===== src/rtl/uart_tx.sv =====
// 8N1 UART transmitter with a small power-of-two transmit FIFO.
// A new frame starts straight from the stop bit when more data is queued.
module uart_tx #(
  parameter int unsigned BAUD       = 115200,
  parameter int unsigned FIFO_DEPTH = 4
) (
  input  logic       clk,
  input  logic       rst,
  input  logic [7:0] data,
  input  logic       data_valid,
  output logic       data_ready,
  output logic       tx,
  output logic       busy
);

  localparam int unsigned FREQUENCY_IN_HZ = 100_000_000;
  localparam int unsigned BAUD_COUNT      = FREQUENCY_IN_HZ / BAUD;
  localparam int unsigned CntW = (BAUD_COUNT > 2) ? $clog2(BAUD_COUNT) : 1;
  localparam int unsigned PtrW = (FIFO_DEPTH > 2) ? $clog2(FIFO_DEPTH) : 1;
  localparam logic [CntW-1:0] CycLast   = CntW'(BAUD_COUNT - 1);
  localparam logic [PtrW:0]   CountFull = (PtrW + 1)'(FIFO_DEPTH);

  typedef enum logic [1:0] {StIdle, StStart, StData, StStop} state_e;

  state_e            state_q, state_d;
  logic [7:0]        shift_q, shift_d;
  logic [2:0]        bit_cnt_q, bit_cnt_d;
  logic [CntW-1:0]   cyc_q, cyc_d;
  logic              tx_q, tx_d;
  logic [PtrW-1:0]   wr_ptr_q, wr_ptr_d;
  logic [PtrW-1:0]   rd_ptr_q, rd_ptr_d;
  logic [PtrW:0]     count_q, count_d;
  logic [7:0]        mem_q [FIFO_DEPTH];

  logic push, pop, full, empty, bit_done;

  assign full       = (count_q == CountFull);
  assign empty      = (count_q == '0);
  assign data_ready = !full;
  assign push       = data_valid && !full;
  assign bit_done   = (cyc_q == CycLast);
  assign busy       = (state_q != StIdle) || !empty;
  assign tx         = tx_q;

  // FIFO bookkeeping; pointers wrap naturally because depth is a power of two.
  always_comb begin
    wr_ptr_d = push ? wr_ptr_q + 1'b1 : wr_ptr_q;
    rd_ptr_d = pop  ? rd_ptr_q + 1'b1 : rd_ptr_q;
    count_d  = count_q;
    case ({push, pop})
      2'b10:   count_d = count_q + 1'b1;
      2'b01:   count_d = count_q - 1'b1;
      default: count_d = count_q;
    endcase
  end

  always_comb begin
    state_d   = state_q;
    shift_d   = shift_q;
    bit_cnt_d = bit_cnt_q;
    cyc_d     = cyc_q;
    pop       = 1'b0;
    unique case (state_q)
      StIdle: begin
        if (!empty) begin
          pop       = 1'b1;
          shift_d   = mem_q[rd_ptr_q];
          bit_cnt_d = '0;
          cyc_d     = '0;
          state_d   = StStart;
        end
      end
      StStart: begin
        if (bit_done) begin
          cyc_d   = '0;
          state_d = StData;
        end else begin
          cyc_d = cyc_q + 1'b1;
        end
      end
      StData: begin
        if (bit_done) begin
          cyc_d     = '0;
          shift_d   = {1'b0, shift_q[7:1]};
          bit_cnt_d = bit_cnt_q + 3'd1;
          if (bit_cnt_q == 3'd7) state_d = StStop;
        end else begin
          cyc_d = cyc_q + 1'b1;
        end
      end
      StStop: begin
        if (bit_done) begin
          cyc_d = '0;
          if (!empty) begin
            pop       = 1'b1;
            shift_d   = mem_q[rd_ptr_q];
            bit_cnt_d = '0;
            state_d   = StStart;
          end else begin
            state_d = StIdle;
          end
        end else begin
          cyc_d = cyc_q + 1'b1;
        end
      end
      default: state_d = StIdle;
    endcase
  end

  // Line level is derived from the next state so tx comes straight off a flop.
  always_comb begin
    tx_d = 1'b1;
    case (state_d)
      StStart: tx_d = 1'b0;
      StData:  tx_d = shift_d[0];
      default: tx_d = 1'b1;
    endcase
  end

  always_ff @(posedge clk) begin
    if (push) mem_q[wr_ptr_q] <= data;
  end

  always_ff @(posedge clk) begin
    if (!rst) begin
      state_q   <= StIdle;
      shift_q   <= '0;
      bit_cnt_q <= '0;
      cyc_q     <= '0;
      tx_q      <= 1'b1;
      wr_ptr_q  <= '0;
      rd_ptr_q  <= '0;
      count_q   <= '0;
    end else begin
      state_q   <= state_d;
      shift_q   <= shift_d;
      bit_cnt_q <= bit_cnt_d;
      cyc_q     <= cyc_d;
      tx_q      <= tx_d;
      wr_ptr_q  <= wr_ptr_d;
      rd_ptr_q  <= rd_ptr_d;
      count_q   <= count_d;
    end
  end

endmodule


===== config.mk =====
export PLATFORM = asap7
export DESIGN_NAME = uart_tx
export DESIGN_NICKNAME = d
export VERILOG_FILES = /design/src/rtl/uart_tx.sv
export SDC_FILE = /design/constraint.sdc
export NUM_CORES = 1
export LEC_CHECK = 0
export ABC_CLOCK_PERIOD_IN_PS = 300
export BUFFER_PORTS_ARGS = -buffer_cell BUFx4_ASAP7_75t_R
export CAP_MARGIN = 15
export CORE_MARGIN = 2
export CORE_UTILIZATION = 35
export CORNER = BC
export DETAILED_ROUTE_END_ITERATION = 10
export PLACE_DENSITY_LB_ADDON = 0.3
export RECOVER_POWER = 50
export SKIP_CTS_REPAIR_TIMING = 1
export SYNTH_ARGS = -nofsm -noshare
export SYNTH_HDL_FRONTEND = slang
export SYNTH_SLANG_ARGS = --single-unit
export TNS_END_PERCENT = 1

===== constraint.sdc =====
# times in ps, capacitances in fF
create_clock -name clk -period 300 [get_ports clk]
set_input_delay 15 -clock clk [delete_from_list [all_inputs] [get_ports clk]]
set_output_delay 15 -clock clk [all_outputs]
set_load 5 [all_outputs]

=== Word level (Yosys, flattened, before mapping) ===
Memory sizes are Yosys's and may differ from the RTL's. A register that Yosys moved wholly into a read port is not among the register bits.
Index checks and enable logic that the tools add are counted.

* Flip-flop bits (word level): 31
* RAM bits: 32
* Output and inout bits: 3
* Word-level logic and storage cells: 67
* Memories kept: 1

* $add $sub $neg: 6
* Equality and inequality tests: 13
* Multiplexer cells: 27
* Reductions and logical operators: 11

{| class="wikitable"
|+ Memories
! memory !! words !! bits a word !! read ports !! clocked after Yosys merged registers in !! wr ports !! RTL line !! RTL
|-
| mem_q || 4 || 8 || 1 || 1 || 1 || 33 || <nowiki>logic [7:0] mem_q [FIFO_DEPTH];</nowiki>
|}

{| class="wikitable"
|+ Operators with widths
! operator !! count
|-
| 8-bit 2-to-1 mux || 3
|-
| 8-bit case mux with 3 select lines || 1
|-
| 10-bit 2-to-1 mux || 2
|-
| 10-bit case mux with 2 select lines || 1
|-
| 2-bit 2-to-1 mux || 7
|-
| 10-bit by 1-bit adder with 10-bit output (second input constant) || 1
|-
| 10-bit equality test (second input constant) || 1
|-
| 3-bit 2-to-1 mux || 3
|-
| 3-bit case mux with 3 select lines || 1
|-
| 2-bit equality test (second input constant) || 4
|-
| 2-bit case mux with 4 select lines || 1
|-
| 3-bit by 1-bit adder with 3-bit output (second input constant) || 2
|-
| 2-bit by 1-bit equality test with 1-bit output (second input constant) || 3
|-
| 3-bit equality test (second input constant) || 2
|-
| 2-bit != test (second input constant) || 3
|-
| 3-bit case mux with 2 select lines || 1
|-
| 1-bit 2-to-1 mux || 5
|-
| 2-bit by 1-bit adder with 2-bit output (second input constant) || 2
|-
| 1-bit case mux with 2 select lines || 2
|-
| 2-bit nonzero test || 2
|-
| 3-bit zero test || 1
|-
| 3-bit AND reduction || 1
|-
| 3-bit nonzero test || 1
|-
| 3-bit OR reduction || 1
|-
| other kinds (5) || 6
|}

=== Depth between registers and ports, before layout ===
Gate-level depths: netlist (run 1).

* Depth after elaboration: 6
* Gate-level depth with buffers: 8

=== Worst setup path after synthesis (run 1) ===
No wires, ideal clock.

* Path type: register to register
* Start: register count_q[0]
* End: register cyc_q[9]
* Setup time: 14.9 ps
* Arrival: 196.2 ps
* Required time: 285.1 ps
* Slack: 88.9 ps
* Cell stages (with the launch flop): 7
* Buffers on the path: 0
* Clock period less this slack: 211.1 ps
* Cell sequence: DFFHQNx1 > AND3x2 > AND2x4 > OR3x1 > OR5x1 > XOR2x2 > AND2x4

* Word-level cells in the longest chain between the ends: 2

{| class="wikitable"
|+ RTL lines
! element !! RTL line !! RTL
|-
| start: declaration || 32 || <nowiki>logic [PtrW:0] count_q, count_d;</nowiki>
|-
| start signal: assignment || 142 || <nowiki>count_q <= count_d;</nowiki>
|-
| 3-bit zero test || 38 || <nowiki>assign empty = (count_q == '0);</nowiki>
|-
| 2-bit != test (no source line) || n/a ||
|-
| end signal: assignment || 138 || <nowiki>cyc_q <= cyc_d;</nowiki>
|-
| end: declaration || 28 || <nowiki>logic [CntW-1:0] cyc_q, cyc_d;</nowiki>
|}

No other way between the ends.
A chain may end at the register's enable or synchronous reset.

=== Final worst setup path (run 1) ===
* Start: register state_q[1]
* End: register cyc_q[9]

* Word-level cells in the longest chain between the ends: 3

{| class="wikitable"
|+ RTL lines
! element !! RTL line !! RTL
|-
| start: declaration || 25 || <nowiki>state_e state_q, state_d;</nowiki>
|-
| start signal: assignment || 126 || <nowiki>state_q <= StIdle;</nowiki>
|-
| start signal: assignment || 135 || <nowiki>state_q <= state_d;</nowiki>
|-
| 2-bit equality test / 2-bit by 1-bit equality test with 1-bit output (equally long branches) || 63 || <nowiki>unique case (state_q)</nowiki>
|-
| 3-bit OR reduction (no source line) || n/a ||
|-
| 10-bit case mux with 2 select lines || 63 ||
|}

Several ways; a longest one is shown, not always the timed one.

==> results of run 1 <==
## state kept, by name (all words and copies together) (netlist names), named ones only
register   count
wr_ptr_q       2
shift_q        8
rd_ptr_q       2
tx             1
bit_cnt_q      3
state_q        2
count_q        3
cyc_q         10
mem_q         32
## worst register-to-register path, stage delays in order, from the launching register on
cell and delay, ps:
DFFHQNx1 55, AND2x2 35, AND2x2 28, OR3x1 32, OR5x1 40, XOR2x2 28, AND2x4 13
## layout by cell type (no fill, tap or decap), drive strengths merged
cell,count
AND2,28
AND3,10
AND4,5
AND5,2
AO21,41
AO221,2
AO32,6
AOI21,3
AOI211,6
BUF,44
DFFHQN,65
INV,37
NAND2,25
NOR2,39
OA21,23
OA211,14
OA22,1
OAI21,8
OR2,7
OR3,10
OR4,4
OR5,2
XNOR2,5
XOR2,2
## through the flow
stage                     power [mW]    util
after floorplan                1.162       -
after global placement         1.205  0.3727
after detailed placement       1.208  0.3727
after CTS                      1.530  0.3910
after global routing           1.573  0.3995
final                          1.518  0.3995
## where the power goes
part	leakage, nW	switching [mW]	internal (mW)
Combinational	19.2	0.249	0.328
Sequential	10.2	0.0967	0.516
Clock	2.10	0.134	0.194
Total	31.6	0.480	1.04
## logic make-up (layout without fill, tap and decap cells)
logic type / Yosys count / after routing / share of synthesized area
AOI/OAI and AO/OA: 104 / 104 / 0.2362
and+or+nand+nor: 132 / 132 / 0.2599
xor gates and xnor gates: 7 / 7 / 0.02402
buffers and inverters: 54 / 81 / 0.07426
DFF: 65 / 65 / 0.4056
## synth_stat cells, types with 2 or more instances
| cell type | count |
|---|---|
| OR2x2 | 6 |
| OAI21x1 | 8 |
| NOR2x1 | 39 |
| BUFx6f | 4 |
| OR3x1 | 9 |
| OA211x2 | 14 |
| BUFx4f | 3 |
| AND2x2 | 25 |
| AND5x1 | 2 |
| AO21x1 | 41 |
| NAND2x1 | 24 |
| BUFx2 | 6 |
| BUFx3 | 7 |
| AND2x4 | 3 |
| OR5x1 | 2 |
| XNOR2x2 | 5 |
| AOI211x1 | 6 |
| AND3x1 | 9 |
| INVx1 | 34 |
| AO221x1 | 2 |
| AOI21x1 | 3 |
| DFFHQNx1 | 65 |
| AND4x1 | 5 |
| OR4x1 | 4 |
| OA21x2 | 23 |
| XOR2x2 | 2 |
| AO32x1 | 6 |
## worst paths after layout
kind / end / slack (ps) / start / depth (start not counted)
setup / recovery: cyc_q[9] / 63 / state_q[1] / 6
hold / removal: wr_ptr_q[1] / 5 / rst / 3
setup reg to reg: cyc_q[9] / 63 / state_q[1] / 6
hold reg to reg: shift_q[1] / 42 / shift_q[2] / 1
## layout make-up
class	instances	area, µm²
fill	673	78.32
multi-input combinational	243	24.17
sequential	65	18.95
timing repair buffer	31	2.654
tap	84	2.449
clock buffer	13	2.100
inverter	34	1.487
clock inverter	3	0.2916
## per-layer routing
metal	vias up	global-route usage	share of wire
M1	1270	-	-
M2	1604	0.08783	0.44
M3	70	0.07547	0.46
M4	17	0.02096	0.065
M5	0	0.01349	0.027
M6	0	0	0
M7	-	0	0
==> run_results.csv, run 1 <==
group,metric,value,unit
final_layout,final_nets,395,
placement,io_buffer_count,13,
setup_path,cp.arrival,276,ps
power,ir_drop,6141,µV
final_layout,final_area,52.11,µm²
global_route,grt_pass1_vias,2740,
setup_path,cp-end-kind,"flop",
timing,fin_crit,237.2,ps
clocking,cts_made_buffers,9,
floorplanning,die_y,15.55,µm
setup_path,worst-path-buf-inv,0,
clocking,cts.path.max_buffers,2,
clocking,cts_tree,"done",
timing,whs,5.443,ps
setup_path,crit_family,"simple AND/OR/NAND/NOR gates",
routing,drcViolationCount,0,
floorplanning,fp.dieArea,241.9,µm²
setup_path,crit_chain,"AND2x2 -> AND2x2 -> OR3x1 -> OR5x1 -> XOR2x2 -> AND2x4",
timing,final.setup.tns,0,ps
global_route,grt_usage,0.04039,
placement,place_congestion,0.5162,
timing,setup_viol,0,
routing,firstDrtPassIters,2,
final_layout,drive_gt1_frac,0.3290,
timing,setup_ws,62.80,ps
setup_path,crit_slowest_cell,"DFFHQNx1",
yosys,async_reset_ff_frac,0,
yosys,synth_top_area_cell,"DFFHQNx1",
clocking,cts.reportedPaths.clkPinSlew,17,ps
routing,wl_m2,339,µm
timing,fmax,4216,MHz
setup_path,crit_type,"flop to flop",
yosys,synth.avg_cell_area,0.1291,µm²
routing,drt-vias-per-instance,6.260,
setup_path,crit_fanout,11,
floorplanning,die_x,15.55,µm
timing,worstMarginPinSlew,112.0,ps
global_route,grt_pass1_wl,1.271,mm
timing,max_slew_margin,0.6501,
setup_path,cp-start-kind,"flop",
yosys,ys.flop_type,"DFFHQNx1",
run_status,status,"completed",
final_layout,syn_to_final_growth,11.51,%
yosys,synth_area_leaders,"DFFHQNx1 (41%), AO21x1 (7.7%), NOR2x1 (7.3%)",
yosys,ys_ff_latch,65,
routing,route.m4.wl,50,µm
placement,place_area,48.61,µm²
power,power_density,29130,nW/µm²
timing,grt_setup_unrepaired,"no",
min_path,hp-class,"primary input to flop",
clocking,cts_num_sinks,65,
yosys,synth_cell_types,32,
routing,drt-total-wl,769,µm
placement,dp.final_hpwl,528.6,µm
routing,dr_total_vias,2961,
yosys,syn-num-nets,373,
timing,maxSlewViolCount,0,
floorplanning,core_area,130.4,µm²
clocking,clockRootBuffer,"BUFx4",
yosys,syn_area,46.73,µm²
routing,wl_m3,357,µm
timing,finalHoldViolCount,0,
yosys,syn_inst,362,
yosys,yosysWarnings,1,
final_layout,layoutNonFillerInstCount,473,
final_layout,antenna_cells,0,
placement,dpl_worst_slack,65.55,ps
floorplanning,ios,14,
global_route,grt_max_degree,20,
floorplanning,start_util,0.3583,
yosys,yosysTopAreaCellShare,0.4056,
setup_path,cp.required,339,ps
clocking,clkLatencyLatePin,48,ps
timing,skew,4.140,ps
placement,dpl.cell_count,440,
yosys,ys_seq_area_frac,0.4056,
power,leakage,31.56,nW
routing,drt_iter0_drc,109,
routing,ant_nets,0,
flow_run,cap_viol_max_count,0,
routing,wl_per_cell,1.626,µm
setup_path,crit_path_max_incr_delay,55,ps
setup_path,cpMostUsedCell,"AND2x2",
floorplanning,rows,42,
timing,fin_crit_sh,0.7907,
clocking,ctsHtreeMaxLevel,3,
global_route,grt-ovfl-total,0,
(Power assumes the default switching activity.)
==> run 2, diff against run 1 <==
--- a/config.mk
+++ b/config.mk
@@ -5,7 +5,7 @@
 export SDC_FILE = /design/constraint.sdc
 export NUM_CORES = 1
 export LEC_CHECK = 0
-export ABC_CLOCK_PERIOD_IN_PS = 300
+export ABC_CLOCK_PERIOD_IN_PS = 210
 export BUFFER_PORTS_ARGS = -buffer_cell BUFx4_ASAP7_75t_R
 export CAP_MARGIN = 15
 export CORE_MARGIN = 2
==> constraint.sdc (replaced) <==
# times in ps, capacitances in fF
create_clock -name clk -period 210 [get_ports clk]
set_input_delay 10.5 -clock clk [delete_from_list [all_inputs] [get_ports clk]]
set_output_delay 10.5 -clock clk [all_outputs]
set_load 5 [all_outputs]
==> run_results.csv, run 2 (synthesis gave the netlist of run 1 again) <==
group,metric,value,unit
setup_path,crit_family,"simple AND/OR/NAND/NOR gates",
setup_path,worst-path-buf-inv,0,
floorplanning,ios,14,
timing,grt_setup_unrepaired,"no",
final_layout,fillers,683,
placement,io_buffer_count,13,
final_layout,max_flop_register,"mem_q",
floorplanning,start_util,0.3583,
clocking,clkLatencyLatePin,47,ps
global_route,use_m3,0.07744,
timing,fmax,4930,MHz
floorplanning,core_area,130.4,µm²
setup_path,crit_fanout,6,
global_route,gr-max-usage-layer,"M2",
global_route,grt-ovfl-total,0,
floorplanning,rows,42,
global_route,grt_use_m4,0.01967,
final_layout,mostFrequentLayoutCell,"DFFHQNx1",
routing,drt-total-wl,783,µm
placement,dp.final_hpwl,557.1,µm
clocking,ctsHtreeMaxLevel,3,
min_path,hp-class,"primary input to flop",
setup_path,cp.required,255,ps
timing,whs,2.445,ps
global_route,use_m2,0.08989,
global_route,grt_pass1_vias,2907,
routing,ant_nets,0,
power,power_density,39880,nW/µm²
timing,fin_crit_sh,0.9659,
clocking,cts.path.max_buffers,2,
routing,dr_total_vias,3099,
global_route,grt_usage,0.04138,
final_layout,largest_reg_flops,32,
timing,maxSlewViolCount,0,
setup_path,crit_slowest_cell,"DFFHQNx1",
setup_path,cp-end-kind,"flop",
power,fin_total_pwr,2.142,mW
run_status,status,"completed",
final_layout,drive_gt1_frac,0.3714,
timing,max_slew_margin,0.7645,
final_layout,syn_to_final_growth,14.95,%
timing,setup_viol,0,
global_route,grt_pass1_wl,1.303,mm
power,ir_drop,7463,µV
final_layout,final_util,0.4118,
final_layout,final_nets,418,
clocking,cts.reportedPaths.clkPinSlew,17,ps
setup_path,crit_chain,"NOR2x1 -> AND5x1 -> OA21x2 -> OR4x1 -> OA211x2 -> OA21x2",
flow_run,cap_viol_max_count,0,
setup_path,crit_type,"flop to flop",
clocking,cts_tree,"done",
final_layout,largestRegisters,"mem_q: 32 flops, cyc_q: 10 flops, shift_q: 8 flops",
setup_path,cp-start-kind,"flop",
routing,drt_iter0_drc,49,
timing,skew,2.650,ps
final_layout,antenna_cells,0,
clocking,cts_num_sinks,65,
routing,drcViolationCount,0,
floorplanning,die_y,15.55,µm
floorplanning,die_x,15.55,µm
floorplanning,fp.dieArea,241.9,µm²
routing,wl_per_cell,1.579,µm
setup_path,cp.arrival,248,ps
setup_path,crit_path_max_incr_delay,48,ps
power,leakage,33.80,nW
placement,place_congestion,0.5163,
clocking,clockRootBuffer,"BUFx4",
final_layout,final_cell_mix,"DFFHQNx1 (65), AO21x1 (41), NOR2x1 (39), INVx1 (34), AND2x2 (25)",
timing,worstMarginPinSlew,75.36,ps
routing,drt-vias-per-instance,6.248,
clocking,cts_made_buffers,9,
setup_path,cpMostUsedCell,"OA21x2",
routing,firstDrtPassIters,2,
timing,fin_crit,202.8,ps
global_route,grt_max_degree,28,
timing,finalHoldViolCount,0,
## run 2: layout make-up
class / count / area [µm²] / area share
Sequential cell: 65 / 18.95 / 0.3529
Inverter: 34 / 1.487 / 0.02769
Multi-Input combinational cell: 243 / 24.30 / 0.4525
Tap cell: 84 / 2.449 / 0.04560
Clock buffer: 12 / 1.502 / 0.02796
Timing Repair Buffer: 54 / 4.622 / 0.08605
Clock inverter: 4 / 0.3937 / 0.007329
## run 2: layer usage
metal | part of all wire | routed length, µm | up-vias
M4 | 0.059 | 46 | 18
M5 | 0.029 | 23 | 0
M2 | 0.44 | 346 | 1676
M7 | 0 | 0 | -
M1 | - | - | 1316
M3 | 0.47 | 367 | 89
M6 | 0 | 0 | 0
## run 2: worst register-to-register path, stage delays in order (launching register included)
cell,delay (ps)
DFFHQNx1,48
NOR2x1,22
AND5x1,31
OA21x2,24
OR4x1,31
OA211x2,28
OA21x2,17
## run 2: stage by stage
stage | setup slack, ps | TNS (ps) | cells | area, µm²
finish | 7.152 | 0 | 496 | 53.71
global route | 1.846 | 0 | 496 | 53.71
CTS | 8.630 | 0 | 479 | 52.65
detailed placement | 8.188 | 0 | 463 | 50.75
global placement | 9.036 | 0 | 463 | 50.75
floorplan | -0.2851 | -0.2851 | 362 | 46.74
## run 2: power by group
| group | internal [mW] | switching (mW) | leakage [nW] |
|---|---|---|---|
| clock | 0.192 | 0.190 | 1.54 |
| sequential | 0.737 | 0.119 | 10.2 |
| combinational | 0.512 | 0.392 | 22.0 |
## run 2: path summary, 6_finish.rpt
path	slack, ps	cells past startpoint	end	start
max	7	6	count_q[2]	cyc_q[0]
max reg2reg	7	6	count_q[2]	cyc_q[0]
min reg2reg	40	1	shift_q[1]	shift_q[2]
min	2	3	wr_ptr_q[1]	rst
==> run 3, diff against run 2 <==
--- a/config.mk
+++ b/config.mk
@@ -6,12 +6,13 @@
 export NUM_CORES = 1
 export LEC_CHECK = 0
 export ABC_CLOCK_PERIOD_IN_PS = 210
-export BUFFER_PORTS_ARGS = -buffer_cell BUFx4_ASAP7_75t_R
 export CAP_MARGIN = 15
 export CORE_MARGIN = 2
 export CORE_UTILIZATION = 35
 export CORNER = BC
 export DETAILED_ROUTE_END_ITERATION = 10
+export DONT_BUFFER_PORTS = 1
+export MAX_ROUTING_LAYER = M5
 export PLACE_DENSITY_LB_ADDON = 0.3
 export RECOVER_POWER = 50
 export SKIP_CTS_REPAIR_TIMING = 1
==> run_results.csv, run 3 (synthesis gave the netlist of run 1 again) <==
group,metric,value,unit
final_layout,syn_to_final_growth,15.94,%
global_route,grt-ovfl-total,0,
timing,skew,2.939,ps
setup_path,worst-path-buf-inv,1,
clocking,cts.reportedPaths.clkPinSlew,18,ps
global_route,grt_max_degree,28,
routing,drt-vias-per-instance,6.161,
final_layout,largestRegisters,"mem_q: 32 flops, cyc_q: 10 flops, shift_q: 8 flops",
clocking,ctsHtreeMaxLevel,3,
power,leakage,33.78,nW
final_layout,drive_gt1_frac,0.3866,
min_path,hp-class,"primary input to flop",
timing,finalHoldViolCount,0,
floorplanning,fp.dieArea,241.9,µm²
floorplanning,rows,42,
setup_path,cp-end-kind,"flop",
final_layout,antenna_cells,0,
routing,wl_m2,350,µm
routing,wl_m3,380,µm
floorplanning,die_x,15.55,µm
setup_path,cp.arrival,250,ps
timing,worstMarginPinSlew,75.54,ps
final_layout,final_area,54.18,µm²
timing,setup_viol,0,
timing,fin_crit,205.3,ps
routing,firstDrtPassIters,3,
clocking,cts.path.max_buffers,2,
run_status,status,"completed",
clocking,clockRootBuffer,"BUFx4",
final_layout,largest_reg_flops,32,
routing,wl_per_cell,1.581,µm
global_route,grt_usage,0.05328,
placement,dp.final_hpwl,552.1,µm
floorplanning,start_util,0.3583,
routing,dr_total_vias,3099,
clocking,clkLatencyLatePin,47,ps
timing,whs,2.925,ps
global_route,grt_pass1_wl,1.305,mm
routing,route.m4.wl,41,µm
power,power_density,40780,nW/µm²
final_layout,mostFrequentLayoutCell,"DFFHQNx1",
final_layout,final_nets,425,
final_layout,multi_input_area,24.25,µm²
power,ir_drop,7511,µV
setup_path,cp.required,255,ps
setup_path,crit_path_max_incr_delay,51,ps
setup_path,cp-start-kind,"flop",
placement,place_congestion,0.5830,
setup_path,crit_family,"compound AO/OA/AOI/OAI gates",
flow_run,cap_viol_max_count,0,
floorplanning,core_area,130.4,µm²
final_layout,fillers,674,
final_layout,max_flop_register,"mem_q",
setup_path,crit_type,"flop to flop",
clocking,cts_num_sinks,65,
setup_path,cpMostUsedCell,"OA21x2",
final_layout,final_util,0.4154,
setup_path,crit_fanout,6,
routing,top_layer_used,"M5",
timing,max_slew_margin,0.7639,
clocking,cts_made_buffers,9,
timing,maxSlewViolCount,0,
floorplanning,ios,14,
global_route,grt_pass1_vias,2787,
placement,dpl.cell_count,449,
placement,io_buffer_count,0,
setup_path,crit_chain,"BUFx2 -> NOR2x1 -> AND5x1 -> OA21x2 -> OR4x1 -> OA211x2 -> OA21x2",
routing,drt-total-wl,795,µm
routing,drt_iter0_drc,72,
timing,grt_setup_unrepaired,"no",
clocking,cts_tree,"done",
timing,fmax,4872,MHz
routing,drcViolationCount,0,
final_layout,ff_latch_area,18.98,µm²
placement,place_area,49.40,µm²
floorplanning,die_y,15.55,µm
setup_path,crit_slowest_cell,"DFFHQNx2",
power,fin_total_pwr,2.210,mW
routing,ant_nets,0,
final_layout,layoutNonFillerInstCount,503,
timing,fin_crit_sh,0.9775,
final_layout,final_cell_mix,"DFFHQNx1 (63), BUFx2 (47), AO21x1 (41), NOR2x1 (39), INVx1 (34)",
run 3: cell types whose count changed in the layout (fill, tap and decap cells not counted), sizes merged:
| cell | change |
|---|---|
| INV | -1 |
| BUF | +8 |
run 3: routing by layer:
layer,GRT usage,vias to the layer above
M7,-,-
M6,-,0
M5,0.01633,0
M4,0.01709,17
M3,0.07609,72
M2,0.09082,1680
M1,-,1330
run 3: worst min-delay path, delay by kind of cell:
kind / cells / cell delay (ps)
compound gates: 1 / 15
buf+inv: 3 / 37
run 3: final timing paths:
kind / end / depth (start not counted) / startpoint / slack (ps)
setup reg to reg: count_q[2] / 7 / state_q[1] / 5
hold reg to reg: shift_q[4] / 1 / shift_q[5] / 41
setup / recovery: count_q[2] / 7 / state_q[1] / 5
hold / removal: mem_q[2][7] / 4 / data[7] / 3
run 3: area by class of cell:
| class | count | share of cell area |
|---|---|---|
| multi-input combinational | 243 | 0.4475 |
| clock buffer | 13 | 0.03579 |
| inverter | 34 | 0.02745 |
| sequential | 65 | 0.3504 |
| tap | 84 | 0.04521 |
| timing repair buffer | 61 | 0.08800 |
| clock inverter | 3 | 0.005651 |
run 3: metrics by stage:
step / worst slack, ps / TNS [ps]
after global placement: 5.217 / 0
after floorplan: -0.2851 / -0.2851
after detailed placement: 3.289 / 0
after global routing: 0.1140 / 0
final: 4.734 / 0
after CTS: 4.137 / 0
run 3: power breakdown:
group	total [mW]	leakage (nW)	switching, mW	internal (mW)
Combinational	0.913	21.6	0.397	0.516
Sequential	0.854	10.3	0.115	0.738
Clock	0.443	1.93	0.191	0.252
Total	2.21	33.8	0.704	1.51
